===== src/rtl/pc_seq_pkg.sv =====
// rtl/pc_seq_pkg.sv - shared types and helpers for the program-counter sequencer
package pc_seq_pkg;

   typedef enum logic [2:0] {
      BOOT,
      BOOT_LD,
      RUN,
      INT_RD,
      INT_LD
   } pc_state_t;

   localparam int DEF_RST_VEC_PTR = 0;
   localparam int DEF_INT_VEC_PTR = 1;

   // MSB of external source k inside the packed source bus (source 1 sits at the bottom).
   function automatic int src_msb(input int k, input int w);
      return k * w - 1;
   endfunction

endpackage


===== src/rtl/pc_int_pending.sv =====
// rtl/pc_int_pending.sv - interrupt request edge detect and pending flag
module pc_int_pending (
   input  logic clk,
   input  logic rst,
   input  logic int_req,
   input  logic take,
   output logic pend
);

   logic int_q;
   logic rise;

   assign rise = int_req & ~int_q;

   // A fresh edge in the take cycle must survive, so set outranks clear.
   always_ff @(posedge clk or posedge rst) begin
      if (rst) begin
         int_q <= 1'b0;
         pend  <= 1'b0;
      end else begin
         int_q <= int_req;
         if (rise)
            pend <= 1'b1;
         else if (take)
            pend <= 1'b0;
      end
   end

endmodule


===== src/rtl/pc_sequencer.sv =====
// rtl/pc_sequencer.sv - registered PC sequencer with vectored boot and interrupt entry
module pc_sequencer
   import pc_seq_pkg::*;
#(
   parameter int ADDR_W      = 8,
   parameter int NSRC        = 4,
   parameter int SEL_W       = 2,
   parameter int RST_VEC_PTR = DEF_RST_VEC_PTR,
   parameter int INT_VEC_PTR = DEF_INT_VEC_PTR
) (
   input  logic                     clk,
   input  logic                     rst,
   input  logic                     stall,
   input  logic [SEL_W-1:0]         sel,
   input  logic [(NSRC-1)*ADDR_W-1:0] src_data,
   input  logic                     int_req,
   input  logic                     int_en,
   input  logic [ADDR_W-1:0]        vec_data,
   output logic                     vec_rd_en,
   output logic [ADDR_W-1:0]        vec_addr,
   output logic [ADDR_W-1:0]        pc,
   output logic                     pc_valid,
   output logic [ADDR_W-1:0]        ret_addr,
   output logic                     int_ack
);

   pc_state_t         state;
   pc_state_t         state_nxt;
   logic [ADDR_W-1:0] pc_nxt;
   logic [ADDR_W-1:0] src_next;
   logic              pend;
   logic              take;

   pc_int_pending u_pending (
      .clk     (clk),
      .rst     (rst),
      .int_req (int_req),
      .take    (take),
      .pend    (pend)
   );

   // Out-of-range selects fall through to a hold.
   always_comb begin
      src_next = pc;
      if (sel == '0) begin
         src_next = pc + ADDR_W'(1);
      end else begin
         for (int k = 1; k < NSRC; k++) begin
            if (sel == SEL_W'(k))
               src_next = src_data[src_msb(k, ADDR_W) -: ADDR_W];
         end
      end
   end

   always_comb begin
      state_nxt = state;
      pc_nxt    = pc;
      take      = 1'b0;
      vec_rd_en = 1'b0;
      vec_addr  = ADDR_W'(RST_VEC_PTR);
      pc_valid  = 1'b0;
      case (state)
         BOOT: begin
            vec_rd_en = 1'b1;
            state_nxt = BOOT_LD;
         end
         BOOT_LD: begin
            pc_nxt    = vec_data;
            state_nxt = RUN;
         end
         RUN: begin
            pc_valid = 1'b1;
            if (pend && int_en && !stall) begin
               take      = 1'b1;
               state_nxt = INT_RD;
            end else if (!stall) begin
               pc_nxt = src_next;
            end
         end
         INT_RD: begin
            vec_rd_en = 1'b1;
            vec_addr  = ADDR_W'(INT_VEC_PTR);
            state_nxt = INT_LD;
         end
         INT_LD: begin
            pc_nxt    = vec_data;
            state_nxt = RUN;
         end
         default: state_nxt = BOOT;
      endcase
   end

   always_ff @(posedge clk or posedge rst) begin
      if (rst) begin
         state    <= BOOT;
         pc       <= '0;
         ret_addr <= '0;
         int_ack  <= 1'b0;
      end else begin
         state   <= state_nxt;
         pc      <= pc_nxt;
         int_ack <= take;
         if (take)
            ret_addr <= pc;
      end
   end

endmodule


===== config.mk =====
export PLATFORM = asap7
export DESIGN_NAME = pc_sequencer
export DESIGN_NICKNAME = d
export VERILOG_FILES = /design/src/rtl/pc_seq_pkg.sv /design/src/rtl/pc_int_pending.sv /design/src/rtl/pc_sequencer.sv
export SDC_FILE = /design/constraint.sdc
export NUM_CORES = 1
export LEC_CHECK = 0
export ABC_AREA = 1
export CAP_MARGIN = 10
export CORE_MARGIN = 2
export CORE_UTILIZATION = 57
export CORNER = TC
export DETAILED_ROUTE_END_ITERATION = 10
export DONT_BUFFER_PORTS = 1
export PLACE_DENSITY = 0.87
export SYNTH_ARGS = -nofsm -noshare
export SYNTH_HDL_FRONTEND = slang
export SYNTH_SLANG_ARGS = --single-unit

===== constraint.sdc =====
# times in ps, capacitances in fF
create_clock -name clk -period 259 [get_ports clk]
set_input_delay 25.9 -clock clk [delete_from_list [all_inputs] [get_ports clk]]
set_output_delay 25.9 -clock clk [all_outputs]
set_load 10 [all_outputs]

===== asap7_excerpts/config.mk =====
# Some lines of asap7/config.mk
# The design's config.mk overrides what is set with ?=.
export DONT_USE_CELLS          = *x1p*_ASAP7* *xp*_ASAP7*
export DONT_USE_CELLS          += SDF* ICG*
export MIN_ROUTING_LAYER       ?= M2
export MIN_CLK_ROUTING_LAYER   ?= M4
export MAX_ROUTING_LAYER       ?= M7

===== asap7_excerpts/tech.lef =====
# Some lines of asap7/lef/asap7_tech_1x_201209.lef
LAYER M2
  TYPE ROUTING ;
  DIRECTION HORIZONTAL ;
  WIDTH 0.018 ;
  PITCH 0.045 0.036 ;
END M2
LAYER M3
  TYPE ROUTING ;
  DIRECTION VERTICAL ;
  PITCH 0.036 ;
  WIDTH 0.018 ;
END M3
LAYER M4
  TYPE ROUTING ;
  DIRECTION HORIZONTAL ;
  PITCH 0.048 ;
  WIDTH 0.024 ;
END M4
LAYER M5
  TYPE ROUTING ;
  DIRECTION VERTICAL ;
  PITCH 0.048 ;
  WIDTH 0.024 ;
END M5
LAYER M6
  TYPE ROUTING ;
  DIRECTION HORIZONTAL ;
  PITCH 0.064 ;
  WIDTH 0.032 ;
END M6
LAYER M7
  TYPE ROUTING ;
  DIRECTION VERTICAL ;
  PITCH 0.064 ;
  WIDTH 0.032 ;
  TYPE ROUTING ;
  DIRECTION VERTICAL ;
END M7
# Some lines of asap7/lef/asap7sc7p5t_28_R_1x_220121a.lef
SITE asap7sc7p5t
  CLASS CORE ;
  SIZE 0.054 BY 0.270 ;
END asap7sc7p5t

===== asap7_excerpts/setRC.tcl =====
# Some lines of asap7/setRC.tcl
# kohm/um and fF/um, for estimates until the routed wires are extracted.
set_layer_rc -layer M2 -resistance 4.62311E-02 -capacitance 1.84542E-01
set_layer_rc -layer M3 -resistance 3.63251E-02 -capacitance 1.53955E-01
set_layer_rc -layer M4 -resistance 2.03083E-02 -capacitance 1.89434E-01
set_layer_rc -layer M5 -resistance 1.93005E-02 -capacitance 1.71593E-01
set_layer_rc -layer M6 -resistance 1.18619E-02 -capacitance 1.76146E-01
set_layer_rc -layer M7 -resistance 1.25311E-02 -capacitance 1.47030E-01
set_wire_rc -signal -resistance 3.23151E-02 -capacitance 1.73323E-01
set_wire_rc -clock -resistance 5.13971E-02 -capacitance 1.44549E-01

===== asap7_excerpts/cells.lib =====
/* An excerpt, not the whole library; the values are those that the flow read. Cells: for some kinds
   of gate, the type with the most instances after synthesis of the first run. Some cells of the
   worst setup path after layout of the first run are included. Some of that path's arcs have their
   delay table, with only the index points near the path's slews and loads. Where several tables fit
   an arc's edges, the slowest sets its delay; tables that set no delay on this path are left out.
   The other tables are samples, cut to their first index points. Units and nominal conditions, the
   same in each file, are given once. Everything else is left out. */
/* asap7/lib/NLDM/asap7sc7p5t_AO_RVT_TT_nldm_211120.lib.gz */
library (asap7sc7p5t_AO_RVT_TT_nldm_211120) {
  delay_model : table_lookup;
  capacitive_load_unit (1,ff);
  leakage_power_unit : "1pW";
  time_unit : "1ps";
  voltage_unit : "1V";
  input_threshold_pct_fall : 50;
  input_threshold_pct_rise : 50;
  nom_temperature : 25;
  nom_voltage : 0.7;
  output_threshold_pct_fall : 50;
  output_threshold_pct_rise : 50;
  slew_lower_threshold_pct_fall : 10;
  slew_lower_threshold_pct_rise : 10;
  slew_upper_threshold_pct_fall : 90;
  slew_upper_threshold_pct_rise : 90;
  operating_conditions (PVT_0P7V_25C) {
    process : 1;
    temperature : 25;
    voltage : 0.7;
  }
  lu_table_template (delay_template_7x7_x1) {
    variable_1 : input_net_transition;
    variable_2 : total_output_net_capacitance;
  }
  cell (AO21x1_ASAP7_75t_R) {
    area : 0.08748;
    pin (Y) {
      direction : output;
      function : "(A1 * A2) + (B)";
      max_capacitance : 46.08;
      timing () {
        related_pin : "A1";
        timing_sense : positive_unate;
        timing_type : combinational;
        cell_rise (delay_template_7x7_x1) {
          index_1 ("5, 10");
          index_2 ("0.72, 1.44, 2.88");
          values ( \
            "16.8285, 20.1315, 26.1334", \
            "17.9467, 21.2481, 27.2445" \
          );
        }
      }
    }
    pin (A1) {
      direction : input;
      capacitance : 0.556025;
      rise_capacitance : 0.556025;
      fall_capacitance : 0.547479;
    }
    pin (A2) {
      direction : input;
      capacitance : 0.57002;
      rise_capacitance : 0.57002;
      fall_capacitance : 0.56961;
    }
    pin (B) {
      direction : input;
      capacitance : 0.570737;
      rise_capacitance : 0.56451;
      fall_capacitance : 0.570737;
    }
  }
}
/* asap7/lib/NLDM/asap7sc7p5t_INVBUF_RVT_TT_nldm_220122.lib.gz */
library (asap7sc7p5t_INVBUF_RVT_TT_nldm_211120) {
  lu_table_template (delay_template_7x7_x1) {
    variable_1 : input_net_transition;
    variable_2 : total_output_net_capacitance;
  }
  cell (BUFx6f_ASAP7_75t_R) {
    area : 0.1458;
    pin (Y) {
      direction : output;
      function : "A";
      max_capacitance : 184.32;
      timing () {
        related_pin : "A";
        timing_sense : positive_unate;
        timing_type : combinational;
        cell_fall (delay_template_7x7_x1) {
          index_1 ("40, 80");
          index_2 ("5.76, 11.52");
          values ( \
            "29.6023, 33.501", \
            "38.1133, 42.1747" \
          );
        }
      }
    }
    pin (A) {
      direction : input;
      capacitance : 1.20287;
      rise_capacitance : 1.20169;
      fall_capacitance : 1.20287;
    }
  }
  cell (INVx1_ASAP7_75t_R) {
    area : 0.04374;
    leakage_power () {
      value : 51.1588;
    }
    pin (Y) {
      direction : output;
      function : "!A";
      max_capacitance : 46.08;
    }
    pin (A) {
      direction : input;
      capacitance : 0.619928;
      rise_capacitance : 0.619928;
      fall_capacitance : 0.619647;
    }
  }
  cell (INVx8_ASAP7_75t_R) {
    area : 0.1458;
    pin (Y) {
      direction : output;
      function : "!A";
      max_capacitance : 368.64;
      timing () {
        related_pin : "A";
        timing_sense : negative_unate;
        timing_type : combinational;
        cell_rise (delay_template_7x7_x1) {
          index_1 ("10, 20");
          index_2 ("5.76, 11.52");
          values ( \
            "8.65449, 11.6337", \
            "11.387, 15.2391" \
          );
        }
      }
    }
    pin (A) {
      direction : input;
      capacitance : 4.61057;
      rise_capacitance : 4.61057;
      fall_capacitance : 4.60787;
    }
  }
}
/* asap7/lib/NLDM/asap7sc7p5t_OA_RVT_TT_nldm_211120.lib.gz */
library (asap7sc7p5t_OA_RVT_TT_nldm_211120) {
  lu_table_template (delay_template_7x7_x1) {
    variable_1 : input_net_transition;
    variable_2 : total_output_net_capacitance;
  }
  cell (OA21x2_ASAP7_75t_R) {
    area : 0.10206;
    pin (Y) {
      direction : output;
      function : "(A1 * B) + (A2 * B)";
      max_capacitance : 92.16;
      timing () {
        related_pin : "B";
        timing_sense : positive_unate;
        timing_type : combinational;
        when : "(A1 * !A2)";
        cell_rise (delay_template_7x7_x1) {
          index_1 ("5, 10, 20, 40");
          index_2 ("2.88, 5.76, 11.52");
          values ( \
            "25.4705, 31.8497, 43.6419", \
            "26.6196, 33.0126, 44.8115", \
            "28.9025, 35.2839, 47.0827", \
            "33.0099, 39.4472, 51.2875" \
          );
        }
      }
    }
    pin (A1) {
      direction : input;
      capacitance : 0.554684;
      rise_capacitance : 0.547145;
      fall_capacitance : 0.554684;
    }
    pin (A2) {
      direction : input;
      capacitance : 0.584891;
      rise_capacitance : 0.583924;
      fall_capacitance : 0.584891;
    }
    pin (B) {
      direction : input;
      capacitance : 0.572654;
      rise_capacitance : 0.572654;
      fall_capacitance : 0.565111;
    }
  }
  cell (OAI21x1_ASAP7_75t_R) {
    area : 0.11664;
    leakage_power () {
      value : 140.085;
    }
    pin (Y) {
      direction : output;
      function : "(!A1 * !A2) + (!B)";
      max_capacitance : 46.08;
    }
    pin (A1) {
      direction : input;
      capacitance : 1.1124;
      rise_capacitance : 1.1124;
      fall_capacitance : 1.09705;
    }
    pin (A2) {
      direction : input;
      capacitance : 0.952497;
      rise_capacitance : 0.952497;
      fall_capacitance : 0.952422;
    }
    pin (B) {
      direction : input;
      capacitance : 1.25069;
      rise_capacitance : 1.24855;
      fall_capacitance : 1.25069;
    }
  }
}
/* asap7/lib/NLDM/asap7sc7p5t_SEQ_RVT_TT_nldm_220123.lib */
library (asap7sc7p5t_SEQ_RVT_TT_nldm_220123) {
  lu_table_template (delay_template_7x7) {
    variable_1 : input_net_transition;
    variable_2 : total_output_net_capacitance;
  }
  power_lut_template (passive_power_template_7x1) {
    variable_1 : input_transition_time;
  }
  cell (DFFASRHQNx1_ASAP7_75t_R) {
    area : 0.37908;
    leakage_power () {
      value : 288.555;
    }
    pin (QN) {
      direction : output;
      function : "IQN";
      max_capacitance : 46.08;
      timing () {
        related_pin : "CLK";
        timing_sense : non_unate;
        timing_type : rising_edge;
        cell_fall (delay_template_7x7) {
          index_1 ("10, 20, 40, 80");
          index_2 ("2.88, 5.76");
          values ( \
            "68.9454, 82.3745", \
            "72.3062, 85.7377", \
            "77.9739, 91.4094", \
            "86.1947, 99.6339" \
          );
        }
      }
    }
    pin (CLK) {
      direction : input;
      capacitance : 0.462899;
      rise_capacitance : 0.462899;
      fall_capacitance : 0.461096;
      internal_power () {
        when : "(!D * !RESETN * !SETN * !QN)";
        rise_power (passive_power_template_7x1) {
          index_1 ("5, 10, 20");
          values ( \
            "0.267014, 0.264108, 0.259228" \
          );
        }
      }
    }
    pin (D) {
      direction : input;
      capacitance : 0.561679;
      rise_capacitance : 0.561679;
      fall_capacitance : 0.558755;
    }
    pin (RESETN) {
      direction : input;
      capacitance : 0.73979;
      rise_capacitance : 0.73979;
      fall_capacitance : 0.737324;
    }
    pin (SETN) {
      direction : input;
      capacitance : 1.07945;
      rise_capacitance : 1.07724;
      fall_capacitance : 1.07945;
    }
    ff (IQN,IQNN) {
      clear : "!SETN";
      clocked_on : "CLK";
      next_state : "!D";
      preset : "!RESETN";
    }
  }
}
/* asap7/lib/NLDM/asap7sc7p5t_SIMPLE_RVT_TT_nldm_211120.lib.gz */
library (asap7sc7p5t_SIMPLE_RVT_TT_nldm_211120) {
  cell (NAND2x1_ASAP7_75t_R) {
    area : 0.08748;
    leakage_power () {
      value : 91.2355;
    }
    pin (Y) {
      direction : output;
      function : "(!A) + (!B)";
      max_capacitance : 46.08;
    }
    pin (A) {
      direction : input;
      capacitance : 0.990183;
      rise_capacitance : 0.990183;
      fall_capacitance : 0.953971;
    }
    pin (B) {
      direction : input;
      capacitance : 0.990331;
      rise_capacitance : 0.988843;
      fall_capacitance : 0.990331;
    }
  }
}

# Cells and area after synthesis of the first run, for the excerpt's cell types
[synth_cell_usage] cell="INVx1" n=30 total_area_um2=1.312
[synth_cell_usage] cell="NAND2x1" n=23 total_area_um2=2.012
[synth_cell_usage] cell="DFFASRHQNx1" n=22 total_area_um2=8.340
[synth_cell_usage] cell="OAI21x1" n=20 total_area_um2=2.333
[synth_cell_usage] cell="AO21x1" n=14 total_area_um2=1.225
[synth_cell_usage] cell="OA21x2" n=5 total_area_um2=0.510
[synth_cell_usage] cell="INVx8" n=1 total_area_um2=0.146
[synth_cell_usage] cell="other types (17)" n=81 total_area_um2=8.209
[synth_cell_usage] cell="all cells" n=196 total_area_um2=24.086

# Cell delays on the worst setup path of the routed design of the first run
# Extracted parasitics: loads include the wires, and delays are computed at the effective capacitance, not at the whole load.
[layout_launch] path_kind="flip-flop to output port" launch_clock_arrival_ps=48.5
[layout_arcs] cell="DFFASRHQNx1" pins="CLK->QN" edge_in_out="rise->fall" input_wire_delay_ps=0.0 input_transition_ps=39.0 output_load_fF=3.85 arc_delay_ps=82.1 out_arrival_ps=130.5
[layout_arcs] cell="BUFx6f" pins="A->Y" edge_in_out="fall->fall" input_wire_delay_ps=0.2 input_transition_ps=45.8 output_load_fF=6.73 arc_delay_ps=31.2 out_arrival_ps=162.0
[layout_arcs] cell="INVx8" pins="A->Y" edge_in_out="fall->rise" input_wire_delay_ps=0.8 input_transition_ps=14.2 output_load_fF=3.91 arc_delay_ps=8.7 out_arrival_ps=171.5
[layout_arcs] cell="AO21x1" pins="A1->Y" edge_in_out="rise->rise" input_wire_delay_ps=0.2 input_transition_ps=8.8 output_load_fF=0.66 arc_delay_ps=17.4 out_arrival_ps=189.0
[layout_arcs] cell="OA21x2" pins="B->Y" edge_in_out="rise->rise" input_wire_delay_ps=0.1 input_transition_ps=10.3 output_load_fF=10.22 arc_delay_ps=41.4 out_arrival_ps=230.5
[layout_path_end] t_arrival_ps=231.8 required_time_ps=233.1 setup_slack_ps=1.3

==> metrics, run 1 <==
Seq cells post-synth=22; critical path startpoint=state[1]; clock buffer depth=2; Slew @ Worst Pin=179 ps; Final #Nets=305; DR iter-0 viols=18; vias in the first global route=1871; share of cells above drive strength 1=31.3%; Routed Antenna Nets=0; Crit. End Element=output pin; Finished Cell Area=30.2 um2; vias post-DR=1911; worst min path class=in -> reg; Max IR drop VDD=11.6 mV; IO buf count=0; Setup WS post-layout=1.27 ps; die extent in y=10.5 um; CP Launch Type=flop; violated checks=negative hold slack; R2R cell count=9; post-route minimum period=258 ps; largest area contributor in the synthesized netlist=DFFASRHQNx1; worst r2r src=state[0]; Die Footprint=110 um2; drt pass-1 iters=4; Unique masters post-synth=24; grt total ovfl=0; I/O Pins=66; post-synthesis average cell area=0.123 um2; top sig layer=M5; Synth Instances=196; Slew Limit Fails=0; Reg clk slew, reported paths=39 ps; # setup viols final=0; H-tree depth=1; worst r2r dst=pc[4]; Fin Hold WS=-0.149 ps; clock root buffer=BUFx2; GRT Util Overall=6.23%; Final Hold Fails=1; cell area after placement=27.1 um2; latest clock arrival within the worst-skew pair=49 ps; die width=10.5 um; RD Place Congestion=0.527; routed wl M4=64 um; Worst setup endpoint=vec_rd_en; largest cells by area after synthesis=DFFASRHQNx1 (35%), OAI21x1 (9.7%), NAND2x1 (8.4%), AOI21x1 (7.3%), AND3x1 (5.4%); CTS tree=built; Clock Skews=4.02 ps; Core Region=39.9 um2; Avg Vias per Cell=6.14; RSZ-0062 raised after global routing=yes; Place WS=12.5 ps; CP Data Required Time=233 ps; status=complete, but fails checks; Slew Limit Headroom=44.1%; mapped cell area=24.1 um2; worst path arrival time=232 ps; Fin Setup TNS=0 ps; DRC Markers=0; maximum clock rate=3880 MHz; WL/cell=1.81 um; largest net degree at the start of global routing=23; first-pass GRT wire length=894 um; part of the Yosys area used for sequential elements=34.6%; LEAKAGE=20.4 nW; Power Dens Cells=29700 nW/um2; area grow syn2layout=25.2%; Synth top area share=34.6%; WL M2=163 um; Synth async-reset ratio=100%; WS Path Type=reg -> out; FF-to-FF setup slack=7 ps; routed wire length=562 um; M3 Wirelength=277 um; HPWL after DPL=458 um; Antenna Cells=0; Most used DFF post-synth=DFFASRHQNx1; CP Max Fanout=4; CTS Sinks=22; row count=23; MaxCap Viol Count=0; Starting Density=60.4%; Final Cycle Share=99.5%; CTS Buf Count=3; Synth warnings=1
worst max-delay path: stages, from the launching register on:
cell and delay [ps]:
DFFASRHQNx1 82, BUFx6f 31, INVx8 9, AO21x1 17, OA21x2 41
routing by layer:
layer,vias up,GRT usage [%]
M3,150,12.8
M2,985,11.1
M4,50,2.88
M7,-,0
M6,0,0
M1,726,-
M5,0,3.79
sequential cells by signal, summed over array words and instances, names as in the netlist:
| register | cells |
|---|---|
| ret_addr | 8 |
| u_pending.pend | 1 |
| u_pending.int_q | 1 |
| pc | 8 |
| state | 3 |
| int_ack | 1 |
what timing repair did:
item                       in CTS  in global routing
setup endpoints to repair       3                  4
hold buffers                   26                  1
hold endpoints to repair       13                  1
pin swaps                       0                  3
gates resized for setup         4                  4
setup buffers                   2                  4
how the worst min path moves through the flow:
stage                             from  slack (ps)  cells after the start         endpoint
final                           sel[0]        -0.1                      5            pc[7]
after global routing      src_data[18]           1                      4            pc[2]
after CTS                 src_data[18]         0.6                      4            pc[2]
after detailed placement       int_req          16                      0  u_pending.int_q
after global placement         int_req          16                      0  u_pending.int_q
after floorplan                int_req          16                      0  u_pending.int_q
layout by cell type, fill, tap and decap left out, types with 14 or more instances in the layout:
cell,synthesis,routed
AND3x1,15,14
INVx1,30,28
AOI21x1,15,15
BUFx3,0,21
DFFASRHQNx1,22,22
AO21x1,14,14
BUFx2,13,30
NAND2x1,23,23
TIEHIx1,1,22
OAI21x1,20,20
synthesized netlist by cell type (2+ instances only):
cell	n
NAND2x1	23
NOR2x1	12
DFFASRHQNx1	22
INVx1	30
BUFx2	13
XOR2x2	3
AND2x4	2
OA21x2	5
NAND3x1	2
NAND2x2	3
AO21x1	14
AND3x1	15
OAI21x1	20
AOI21x1	15
AND2x2	8
area by class of cell:
class,instances,area [um2]
clock buffers,3,0.219
clock inverters,1,0.0729
fillers,204,9.75
inverters,32,1.55
multi-input cells,126,13.0
flip-flops and latches,22,8.34
well taps,46,1.34
tie cells,29,1.27
repair buffers,52,4.36
per-stage QoR:
step / hold slack, ps / utilization [%] / total power [W] / std cells
floorplan: 15.5 / - / 0.000729 / 223
global placement: 15.7 / 68.0 / 0.000793 / 274
finish: -0.149 / 75.6 / 0.000897 / 311
CTS: 0.629 / 74.2 / 0.000872 / 306
detailed placement: 15.7 / 68.0 / 0.000799 / 274
global route: 0.984 / 75.6 / 0.000928 / 311
report_power, final:
group	internal [W]	switching, W
Clock	0.0000137	0.0000321
Sequential	0.000162	0.0000309
Combinational	0.000231	0.000428
Total	0.000406	0.000491
cells by family (layout without fill, tap and decap cells):
group,Yosys count,after routing,synth area share (%)
DFF,22,22,34.6
AOI/OAI and AO/OA,57,57,25.9
xor gates and xnor gates,3,3,2.00
buffers and inverters,46,88,11.3
and+or+nand+nor,66,66,25.8
other,2,29,0.363
Note: power is estimated with default switching activity, not from simulation.
==> run 2: changes to the inputs <==
--- a/config.mk
+++ b/config.mk
@@ -13,6 +13,7 @@
 export DETAILED_ROUTE_END_ITERATION = 10
 export DONT_BUFFER_PORTS = 1
 export PLACE_DENSITY = 0.87
+export SETUP_SLACK_MARGIN = 5.0
 export SYNTH_ARGS = -nofsm -noshare
 export SYNTH_HDL_FRONTEND = slang
 export SYNTH_SLANG_ARGS = --single-unit
==> metrics, run 2 (synthesized netlist as in run 1, its figures left out) <==
FF-to-FF setup slack=10 ps (+3 ps); most common cell after layout, fill and taps aside=BUFx2; post-route minimum period=252 ps (-6.10 ps); Fin Setup TNS=0 ps (unchanged); CP Launch Type=flop; vias post-DR=1923 (+0.63%); fillcell total=186 (-8.8%); clock buffer depth=2 (unchanged); DR iter-0 viols=43 (+25); row count=23 (unchanged); CTS Sinks=22 (unchanged); register area=8.34 um2 (unchanged); CP Max Fanout=4 (unchanged); worst min path class=in -> async; Core Region=39.9 um2 (unchanged); Finished Cell Area=30.3 um2 (+0.58%); # setup viols final=0 (unchanged); latest clock arrival within the worst-skew pair=49 ps (about the same); grt total ovfl=0 (unchanged); Clock Skews=4.50 ps (+0.478 ps); sw frac=54.2% (-0.54 points); share of cells above drive strength 1=31.1% (-0.26 points); WL M2=168 um (+3.1%); maximum clock rate=3970 MHz (+2.4%); Antenna Cells=0 (unchanged); M3 Wirelength=286 um (+3.2%); internal power=0.000415 W (+2.2%); routed wire length=577 um (+2.7%); IO buf count=0 (unchanged); Slew Limit Headroom=41.4% (-2.7 points); Routed Antenna Nets=0 (unchanged); CTS tree=built; RD Place Congestion=0.529 (+0.27%); cell area after placement=27.3 um2 (+0.43%); vias in the first global route=1889 (+0.96%); Final Hold Fails=4 (+3); RSZ-0062 raised after global routing=yes; LEAKAGE=20.7 nW (+1.2%); WS Path Type=reg -> out; Max IR drop VDD=12.3 mV (+6.2%); Slew @ Worst Pin=187 ps (+8.59 ps); H-tree depth=1 (unchanged); area grow syn2layout=25.9%; die extent in y=10.5 um (unchanged); Reg clk slew, reported paths=38 ps (about the same); drt pass-1 iters=2 (-2); die width=10.5 um (unchanged); Comb power frac=72.8% (-0.6 points); first-pass GRT wire length=914 um (+2.2%); WL/cell=1.86 um (+3.0%); Starting Density=60.4% (unchanged); clock root buffer=BUFx2; biggest regs=pc: 8 flops, ret_addr: 8 flops, state: 3 flops; CP Data Required Time=233 ps (about the same); Clock power frac=6.2% (+1.1 points); Power Dens Cells=29900 nW/um2 (+0.39%); I/O Pins=66 (unchanged); Final Cycle Share=97.2% (-2.4 points); Slew Limit Fails=0 (unchanged); Final Util=76.0% (+0.44 points); DRC Markers=0 (unchanged); Die Footprint=110 um2 (unchanged); P_sw=0.000490 W (about the same); Fin Hold WS=-0.753 ps (-0.604 ps); GRT Util Overall=6.47% (+0.23 points); area of the multi-input gates=13.1 um2 (+0.45%); MaxCap Viol Count=0 (unchanged); worst path arrival time=226 ps (-6 ps); Final #Nets=304 (-0.33%); violated checks=negative hold slack; largest net degree at the start of global routing=23 (unchanged); CTS Buf Count=3 (unchanged); Crit. End Element=output pin; HPWL after DPL=445 um (-2.7%); routed wl M4=63 um (-1.6%); Avg Vias per Cell=6.20 (+0.95%); status=complete, but fails checks; Seq pwr share=21.0% (-0.5 points); most frequent cells in the layout=BUFx2 (30), INVx1 (29), NAND2x1 (22), DFFASRHQNx1 (22), TIEHIx1 (22)
run 2: per-stage QoR:
stage	cells	hold WS [ps]	total power (W)	worst slack, ps
global route	310	0.152	0.000934	0.834
floorplan	223	15.5	0.000733	3.46
CTS	308	0.193	0.000887	3.37
global placement	274	15.7	0.000803	13.8
finish	310	-0.753	0.000906	7.37
detailed placement	274	15.7	0.000807	9.12
run 2: final timing paths:
path | cells after the start | to | startpoint
max | 4 | vec_rd_en | state[0]
min | 1 | ret_addr[6] | rst
max reg2reg | 7 | pc[7] | state[2]
min reg2reg | 1 | u_pending.pend | u_pending.int_q
max in group asynchronous | 1 | state[0] | rst
min in group clk | 5 | pc[7] | sel[0]
run 2: power groups by stage:
stage                     combinational [W]  clock [W]  sequential [W]
final                              0.000660  0.0000562        0.000190
after global routing               0.000683  0.0000580        0.000193
after CTS                          0.000641  0.0000557        0.000190
after detailed placement           0.000610          0        0.000197
after global placement             0.000606          0        0.000197
after floorplan                    0.000532          0        0.000201
run 2: layout make-up:
type	count	share of cell area, %
clock buffers	4	1.30
inverters	32	5.05
multi-input cells	126	43.1
flip-flops and latches	22	27.5
well taps	46	4.42
tie cells	29	4.18
repair buffers	51	14.5
run 2: routing by layer:
metal  up-vias  global-route usage, %  part of all wire (%)
M1         724                      -                     -
M2        1024                   11.2                    29
M3         126                   13.4                    50
M4          49                   3.39                    11
M5           0                   3.60                    10
M6           0                      0                     0
M7           -                      0                     0
run 2: what timing repair did:
item / 4_1_cts / 5_1_grt
pin swaps: 1 / 3
hold buffers: 27 / 0
gates cloned: 0 / 0
gates resized for setup: 4 / 3
hold endpoints to repair: 11 / 0
setup endpoints to repair: 3 / 8
setup buffers: 3 / 2
run 2: worst max-delay path, cell delays in order, from the launching register on:
cell         delay, ps
DFFASRHQNx1         71
BUFx3               27
AND2x4              22
AO21x1              22
OA21x2              33
==> run 3: changes to the inputs <==
--- a/config.mk
+++ b/config.mk
@@ -7,8 +7,10 @@
 export LEC_CHECK = 0
 export ABC_AREA = 1
 export CAP_MARGIN = 10
+export CELL_PAD_IN_SITES_DETAIL_PLACEMENT = 1
+export CELL_PAD_IN_SITES_GLOBAL_PLACEMENT = 1
 export CORE_MARGIN = 2
-export CORE_UTILIZATION = 57
+export CORE_UTILIZATION = 43
 export CORNER = TC
 export DETAILED_ROUTE_END_ITERATION = 10
 export DONT_BUFFER_PORTS = 1
==> metrics, run 3 (synthesized netlist as in run 1, its figures left out) <==
Final Hold Fails=0 (-4); Max IR drop VDD=4.66 mV (-62%); Inst Count DP=281 (+2.6%); hold depth=4; row count=27 (+17%); R2R cell count=9 (+2); Slew Limit Headroom=40.4% (-1.1 points); latest clock arrival within the worst-skew pair=47 ps (-2 ps); Reg clk slew, reported paths=35 ps (-4 ps); FF-to-FF setup slack=17 ps (+7 ps); HPWL after DPL=524 um (+18%); Antenna Cells=0 (unchanged); Power Dens Cells=29200 nW/um2 (-2.1%); RSZ-0062 raised after global routing=yes; Hold EP=pc[3]; Core Region=53.9 um2 (+35%); WL/cell=2.00 um (+7.3%); grt total ovfl=0 (unchanged); Final Util=55.7% (-20 points); CTS tree=built; IO buf count=0 (unchanged); CTS Buf Count=3 (unchanged); CP Launch Type=flop; share of cells above drive strength 1=30.4% (-0.68 points); area grow syn2layout=24.6%; Slew @ Worst Pin=191 ps (+3.49 ps); CP Max Fanout=4 (unchanged); Avg Vias per Cell=5.89 (-5.0%); Clock Skews=4.10 ps (-0.395 ps); vias post-DR=1851 (-3.7%); worst r2r src=state[0]; status=finished clean; MaxCap Viol Count=0 (unchanged); DRC Markers=0 (unchanged); maximum clock rate=3990 MHz (+0.41%); Routed Antenna Nets=0 (unchanged); worst min path class=in -> reg; Setup WS post-layout=8.39 ps (+1.02 ps); vias in the first global route=1894 (+0.26%); DR iter-0 viols=22 (-49%); die width=11.5 um (+9.4%); clock buffer depth=2 (unchanged); CP cell instances=BUFx3 > AND2x4 > AO21x1 > OA21x2; routed wire length=627 um (+8.7%); non-filler cells, final=314 (+1.3%); die extent in y=11.5 um (+9.4%); LEAKAGE=19.9 nW (-3.7%); Hold Crit Start=src_data[3]; Die Footprint=132 um2 (+20%); Final #Nets=301 (-0.99%); Slew Limit Fails=0 (unchanged); CP Data Required Time=233 ps (about the same); Final Cycle Share=96.8% (-0.39 points); post-route minimum period=251 ps (-1.02 ps); most frequent cells in the layout=INVx1 (29), BUFx2 (29), NAND2x1 (22), DFFASRHQNx1 (22), TIEHIx1 (22); Fin Hold WS=2.28 ps (+3.03 ps); RD Place Congestion=0.545 (+3.1%); clock root buffer=BUFx2; worst path arrival time=225 ps (about the same); first-pass GRT wire length=969 um (+6.0%); GRT Util Overall=5.77% (-0.70 points); drt pass-1 iters=4 (+2); slowest library cell on the worst path=DFFASRHQNx1; Starting Density=44.7% (-16 points); largest net degree at the start of global routing=23 (unchanged); biggest regs=pc: 8 flops, ret_addr: 8 flops, state: 3 flops; Place WS=5.20 ps (-3.92 ps); Crit. End Element=output pin; # setup viols final=0 (unchanged); fillcell total=430 (+130%); CTS Sinks=22 (unchanged); WS Path Type=reg -> out; I/O Pins=66 (unchanged); CP max stage delay=70 ps (about the same); H-tree depth=1 (unchanged); worst r2r dst=pc[5]
-- run 3: cell types whose count changed in the layout (fill, tap and decap cells not counted) --
| cell | change |
|---|---|
| BUFx3 | -1 |
| NOR2x2 | +1 |
| NOR2x1 | -1 |
| BUFx2 | -1 |
| BUFx12f | -1 |
| BUFx8 | -1 |
-- run 3: worst max-delay path: cells and delay by family, from the launching register on --
| kind | cells | cell delay [ps] |
|---|---|---|
| flops | 1 | 70 |
| compound gates | 2 | 57 |
| buf+inv | 1 | 27 |
| simple gates | 1 | 23 |
-- run 3: stage by stage --
step                power (W)  TNS (ps)  instance area, um2
floorplan            0.000733         0                25.4
global placement     0.000799         0                27.3
detailed placement   0.000811         0                27.3
CTS                  0.000867         0                29.5
global route         0.000913     -1.71                30.0
finish               0.000878         0                30.0
-- run 3: what timing repair did --
item | 4_1_cts | 5_1_grt
resized for setup | 2 | 5
hold buffers | 24 | 2
endpoints found under the hold margin | 11 | 1
pin swaps | 0 | 1
endpoints found under the setup margin | 2 | 7
setup buffers | 2 | 2
-- run 3: layout make-up --
cell class / instances / area [um2] / area share (%)
Sequential cell: 22 / 8.34 / 27.8
Timing Repair Buffer: 48 / 3.97 / 13.2
Multi-Input combinational cell: 126 / 13.1 / 43.7
Tie cell: 29 / 1.27 / 4.23
Tap cell: 54 / 1.57 / 5.25
Inverter: 32 / 1.53 / 5.10
Clock buffer: 3 / 0.219 / 0.729
-- run 3: report_power, final --
| part | total (W) | switching, W | internal [W] |
|---|---|---|---|
| Combinational | 0.000647 | 0.000431 | 0.000216 |
| Clock | 0.0000401 | 0.0000279 | 0.0000122 |
| Sequential | 0.000191 | 0.0000291 | 0.000162 |
-- run 3: worst max path at each step --
stage	startpoint	end	cells after the start
detailed placement	state[0]	pc[5]	8
global placement	state[0]	pc[5]	8
floorplan	state[2]	pc[0]	7
CTS	state[0]	vec_addr[0]	3
global route	state[2]	vec_rd_en	4
finish	state[2]	vec_rd_en	4
-- run 3: routing by layer --
metal	track usage (%)	vias up	wire length [um]
M1	-	717	-
M2	10.1	973	205
M3	11.5	123	290
M4	3.76	38	90
M5	2.88	0	40
M6	0	0	0
M7	0	-	0
